[src/rtl/seven_seg_pkg.sv]
// seven_seg_pkg: segment type, active-low {g,f,e,d,c,b,a} hex font and scan states for seven_seg_scanner
package seven_seg_pkg;
    typedef logic [6:0] seg_t;
    localparam seg_t SEG_OFF = 7'h7F;
    localparam seg_t HEX_FONT [16] = '{
        7'h40, 7'h79, 7'h24, 7'h30, 7'h19, 7'h12, 7'h02, 7'h78,
        7'h00, 7'h10, 7'h08, 7'h03, 7'h46, 7'h21, 7'h06, 7'h0E
    };
    typedef enum logic {IDLE, SCAN} scan_state_e;
endpackage

[src/rtl/hex_to_7seg.sv]
// hex_to_7seg: combinational nibble to active-low segment lookup
module hex_to_7seg
    import seven_seg_pkg::*;
(
    input  logic [3:0] i_nibble,
    output seg_t       o_seg
);
    assign o_seg = HEX_FONT[i_nibble];
endmodule

[src/rtl/seven_seg_scanner.sv]
// seven_seg_scanner: tick-driven multiplexed display scanner; define SEVEN_SEG_SCANNER_LZB_EN for leading-zero blanking
module seven_seg_scanner
    import seven_seg_pkg::*;
#(
    parameter int N_DIGITS = 8,
    parameter int IDX_W    = $clog2(N_DIGITS)
) (
    input  logic                  i_clk,
    input  logic                  i_reset,
    input  logic                  i_tick,
    input  logic                  i_enable,
    input  logic [4*N_DIGITS-1:0] i_value,
    input  logic [N_DIGITS-1:0]   i_dp,
    input  logic [N_DIGITS-1:0]   i_blank,
    output logic [N_DIGITS-1:0]   o_anodes,
    output seg_t                  o_segments,
    output logic                  o_dp,
    output logic [IDX_W-1:0]      o_digit_idx
);
    scan_state_e           state, state_n;
    logic                  tick_q, armed, tick_rise, latch, lit;
    logic [IDX_W-1:0]      idx_n;
    logic [4*N_DIGITS-1:0] val_sh, val_n;
    logic [N_DIGITS-1:0]   dp_sh, dp_n, blank_sh, blank_n, lzb;
    seg_t                  seg;
    assign tick_rise = i_tick & ~tick_q & armed;
`ifdef SEVEN_SEG_SCANNER_LZB_EN
    logic run;
    always_comb begin
        run = 1'b1;
        lzb = '0;
        for (int i = N_DIGITS - 1; i > 0; i--) begin
            run    = run & (i_value[4*i +: 4] == 4'h0);
            lzb[i] = run;
        end
    end
`else
    assign lzb = '0;
`endif
    always_comb begin
        state_n = state;
        idx_n   = o_digit_idx;
        latch   = 1'b0;
        if (state == IDLE) begin
            if (tick_rise && i_enable) begin
                state_n = SCAN;
                idx_n   = '0;
                latch   = 1'b1;
            end
        end else if (!i_enable) begin
            state_n = IDLE;
            idx_n   = '0;
        end else if (tick_rise) begin
            latch = (o_digit_idx == IDX_W'(N_DIGITS - 1));
            idx_n = latch ? '0 : o_digit_idx + 1'b1;
        end
        val_n   = latch ? i_value : val_sh;
        dp_n    = latch ? i_dp : dp_sh;
        blank_n = latch ? (i_blank | lzb) : blank_sh;
        lit     = (state_n == SCAN) && !blank_n[idx_n];
    end
    hex_to_7seg u_font (
        .i_nibble (val_n[4*idx_n +: 4]),
        .o_seg    (seg)
    );
    always_ff @(posedge i_clk) begin
        if (!i_reset) begin
            state       <= IDLE;
            tick_q      <= 1'b0;
            armed       <= 1'b0;
            val_sh      <= '0;
            dp_sh       <= '0;
            blank_sh    <= '0;
            o_anodes    <= '1;
            o_segments  <= SEG_OFF;
            o_dp        <= 1'b1;
            o_digit_idx <= '0;
        end else begin
            state       <= state_n;
            tick_q      <= i_tick;
            armed       <= 1'b1;
            val_sh      <= val_n;
            dp_sh       <= dp_n;
            blank_sh    <= blank_n;
            o_anodes    <= (state_n == SCAN) ? ~(N_DIGITS'(1) << idx_n) : '1;
            o_segments  <= lit ? seg : SEG_OFF;
            o_dp        <= ~(lit && dp_n[idx_n]);
            o_digit_idx <= idx_n;
        end
    end
endmodule

[config.mk]
export PLATFORM = asap7
export DESIGN_NAME = seven_seg_scanner
export DESIGN_NICKNAME = d
export VERILOG_FILES = /design/src/rtl/seven_seg_pkg.sv /design/src/rtl/hex_to_7seg.sv /design/src/rtl/seven_seg_scanner.sv
export SDC_FILE = /design/constraint.sdc
export NUM_CORES = 1
export LEC_CHECK = 0
export BUFFER_PORTS_ARGS = -buffer_cell BUFx2_ASAP7_75t_R
export CELL_PAD_IN_SITES_DETAIL_PLACEMENT = 1
export CELL_PAD_IN_SITES_GLOBAL_PLACEMENT = 2
export CORE_UTILIZATION = 39
export CORNER = BC
export CTS_BUF_LIST = BUFx4_ASAP7_75t_R BUFx8_ASAP7_75t_R BUFx16f_ASAP7_75t_R
export CTS_CLUSTER_DIAMETER = 50
export CTS_CLUSTER_SIZE = 25
export DETAILED_ROUTE_END_ITERATION = 7
export MAX_ROUTING_LAYER = M5
export PLACE_DENSITY = 0.95
export SYNTH_ARGS = -nofsm -noshare
export SYNTH_HDL_FRONTEND = slang
export SYNTH_SLANG_ARGS = --single-unit
export TNS_END_PERCENT = 50
[constraint.sdc]
# times in ps, capacitances in fF
create_clock -name i_clk -period 450 [get_ports i_clk]
set_clock_uncertainty 20 [all_clocks]
set_input_delay 90 -clock i_clk [delete_from_list [all_inputs] [get_ports i_clk]]
set_output_delay 90 -clock i_clk [all_outputs]
set_load 1 [all_outputs]
==> qor.txt <==
WP buf/inv -> 2
Cell area after synthesis -> 53.5 um^2
Simple-Gate Fraction of Synth Area -> 27.0%
Critical path fanouts, max -> 9
Vias per inst -> 6.86
N_diodes -> 0
Synth top area share -> 38.2%
Worst Setup End Kind -> flip-flop
Reg area -> 20.4 um^2
Post-Route Utilization -> 44.6%
Top_reg_cell synth -> DFFHQNx1
FF-to-FF path depth -> 10
Crit path cell chain -> BUFx3, NAND2x2, OA211x2, AOI221x1, BUFx3, OA211x2, OR4x1, OA211x2, OR3x1, AO221x1
Leakage Power -> 39.0 nW
Final Max Tran Viols -> 0
Seq cells post-synth -> 70
Die width -> 13.7 um
Async SR Flop Fraction -> 0%
Final Power -> 454 uW
1st-pass router iterations -> 4
Die area -> 188 um^2
PwrDens -> 7510 mW/mm^2
Clk root buf -> BUFx4
Hold path startpoint -> val_sh[24]
Fraction of layout cells with a size suffix above 1 -> 37.7%
Num CTS Buffers -> 9
Startpoint Class -> flip-flop
Detailed-route via count -> 3901
Worst setup startpoint -> o_digit_idx[1]
Post-synthesis sequential area ratio -> 38.2%
Largest net degree at the start of global routing -> 48
DIE HEIGHT -> 13.7 um
Core Footprint -> 135 um^2
Worst endpoint data arrival time -> 381 ps
First-pass GRT wire length -> 1900 um
Ports -> 71
Vias in the first global route -> 3845
Post-CTS Hold Buffers -> 0
Total GRT Usage -> 10.2%
Gate Count Post-Synth -> 421
Post-synthesis adder-cell area fraction -> 0.245%
Syn_nets -> 473
Family with the most delay on the worst path -> compound AO/OA/AOI/OAI gates
Setup CP Type -> flip-flop to flip-flop
Final setup violation count -> 0
Most common cell in the netlist -> DFFHQNx1
Worst hold slack -> 22.0 ps
Leading post-synthesis cells by cell area -> DFFHQNx1 38%, AND2x2 6.2%, AO21x1 5.9%, OR3x1 5.4%, AO221x1 4.4%
Port Buf Inserts -> 70
DRC violations left -> 0
Slowest stage delay, CP -> 63 ps
DP Cell Count -> 556
Avg WL per Cell -> 2.05 um
Setup repair bufs after CTS -> 0
Compound-Gate Fraction of Synth Area -> 26.0%
Clock Tree Buf Depth -> 2
Largest family of logic cells by synthesized area -> simple AND/OR/NAND/NOR gates
Filler instances -> 891
Initial Utilization -> 39.5%
Final period utilization -> 79.5%
Cell Rows -> 43
Status -> complete, no violations
Worst slew pin tran -> 123 ps
Max_cap viols -> 0
Fin nets -> 533
Overall overflow remaining after global route -> 0
Final hold viol count -> 0
Finished Layout Cells -> 569
R2r startpoint -> o_digit_idx[1]
Mean Syn Cell Area -> 0.127 um^2
Synth Warn # -> 1
Cell mode on critical path -> OA211x2
HP Class -> flip-flop to flip-flop
Unrepaired setup endpoints after global routing -> false
Max Fclk -> 2790 MHz
Starting DRT DRC Count -> 132
Slew headroom -> 61.5%
Clock transition at path regs -> 16 ps
Area of the multi-input gates -> 28.6 um^2
Clk Latency, worst-skew pair -> 46 ps
TNS Setup -> 0 ps
Post-synthesis cell type count -> 35
Hold path depth -> 1
Most frequent cells after synthesis -> 70 x DFFHQNx1, 44 x INVx1, 38 x AND2x2
CTS tree -> done
Path length in cells of the critical path -> 10
Post-CTS resize count -> 0
Area grow syn2layout -> 13.0%
Final min period -> 358 ps
Post-synth top area cell -> DFFHQNx1
CTS Sinks -> 70
Routed WL -> 1170 um
CP max stage cell -> DFFHQNx1
XOR/XNOR share of the synthesized area -> 0.300%
Max VDD drop -> 1.81 mV
Routability Congestion -> 0.623
Critical path required time -> 474 ps
H-tree depth -> 3
HPWL Detailed -> 878 um
Antenna viol nets, final -> 0
[report_power, final]
group / internal [mW] / switching [mW] / total (mW)
sequential: 0.245 / 0.00357 / 0.248
combinational: 0.0371 / 0.0363 / 0.0734
clock: 0.0550 / 0.0774 / 0.132
[layout make-up]
class / instances / share of cell area [%]
timing repair buffer: 75 / 9.17
tap: 86 / 4.15
sequential: 70 / 33.8
clock buffer: 10 / 1.69
multi-input combinational: 277 / 47.4
clock inverter: 3 / 0.290
inverter: 48 / 3.57
[metrics by stage]
step	setup WS, ps	instance area, um^2
global placement	61.4	59.2
finish	92.2	60.4
CTS	94.8	60.4
floorplan	110	53.5
detailed placement	57.1	59.2
global route	84.3	60.4
[path summary, 6_finish.rpt]
kind | slack (ps) | to
min reg2reg | 22 | val_sh[24]
max | 92 | o_segments[0]
max reg2reg | 92 | o_segments[0]
min | 22 | val_sh[24]
[state kept, by name, summed over array words and instances, names as in the netlist]
register	cells
val_sh	32
blank_sh	8
dp_sh	8
o_anodes	8
o_segments	7
o_digit_idx	3
armed	1
o_dp	1
state	1
tick_q	1
[cells by family (layout without fill, tap and decap cells)]
| kind of cell | after synthesis | after routing |
|---|---|---|
| AO/OA/AOI/OAI | 122 | 122 |
| XOR/XNOR | 1 | 1 |
| adder cells (fa/ha/maj) | 1 | 1 |
| buffers and inverters | 74 | 136 |
| flip-flops | 70 | 70 |
| AND/OR/NAND/NOR | 153 | 153 |
[cell usage in the layout (no fill, tap or decap), drive strengths merged, types with 6 or more instances in the layout]
master,instances
AO221,16
AO32,9
BUF,85
OA21,20
NOR2,17
AO21,36
NAND2,29
AND3,17
NOR3,6
AND2,39
OA211,19
OR3,34
DFFHQN,70
INV,51
[metal layers]
layer	up-vias	wire length [um]	GRT usage, %	share of wire (%)
M1	1592	-	-	-
M7	-	0	-	0
M2	2031	490	18.2	42
M6	0	0	-	0
M4	51	83	2.12	7.1
M3	227	550	15.2	47
M5	0	43	2.54	3.7
Note: power is estimated with default switching activity, not from simulation.
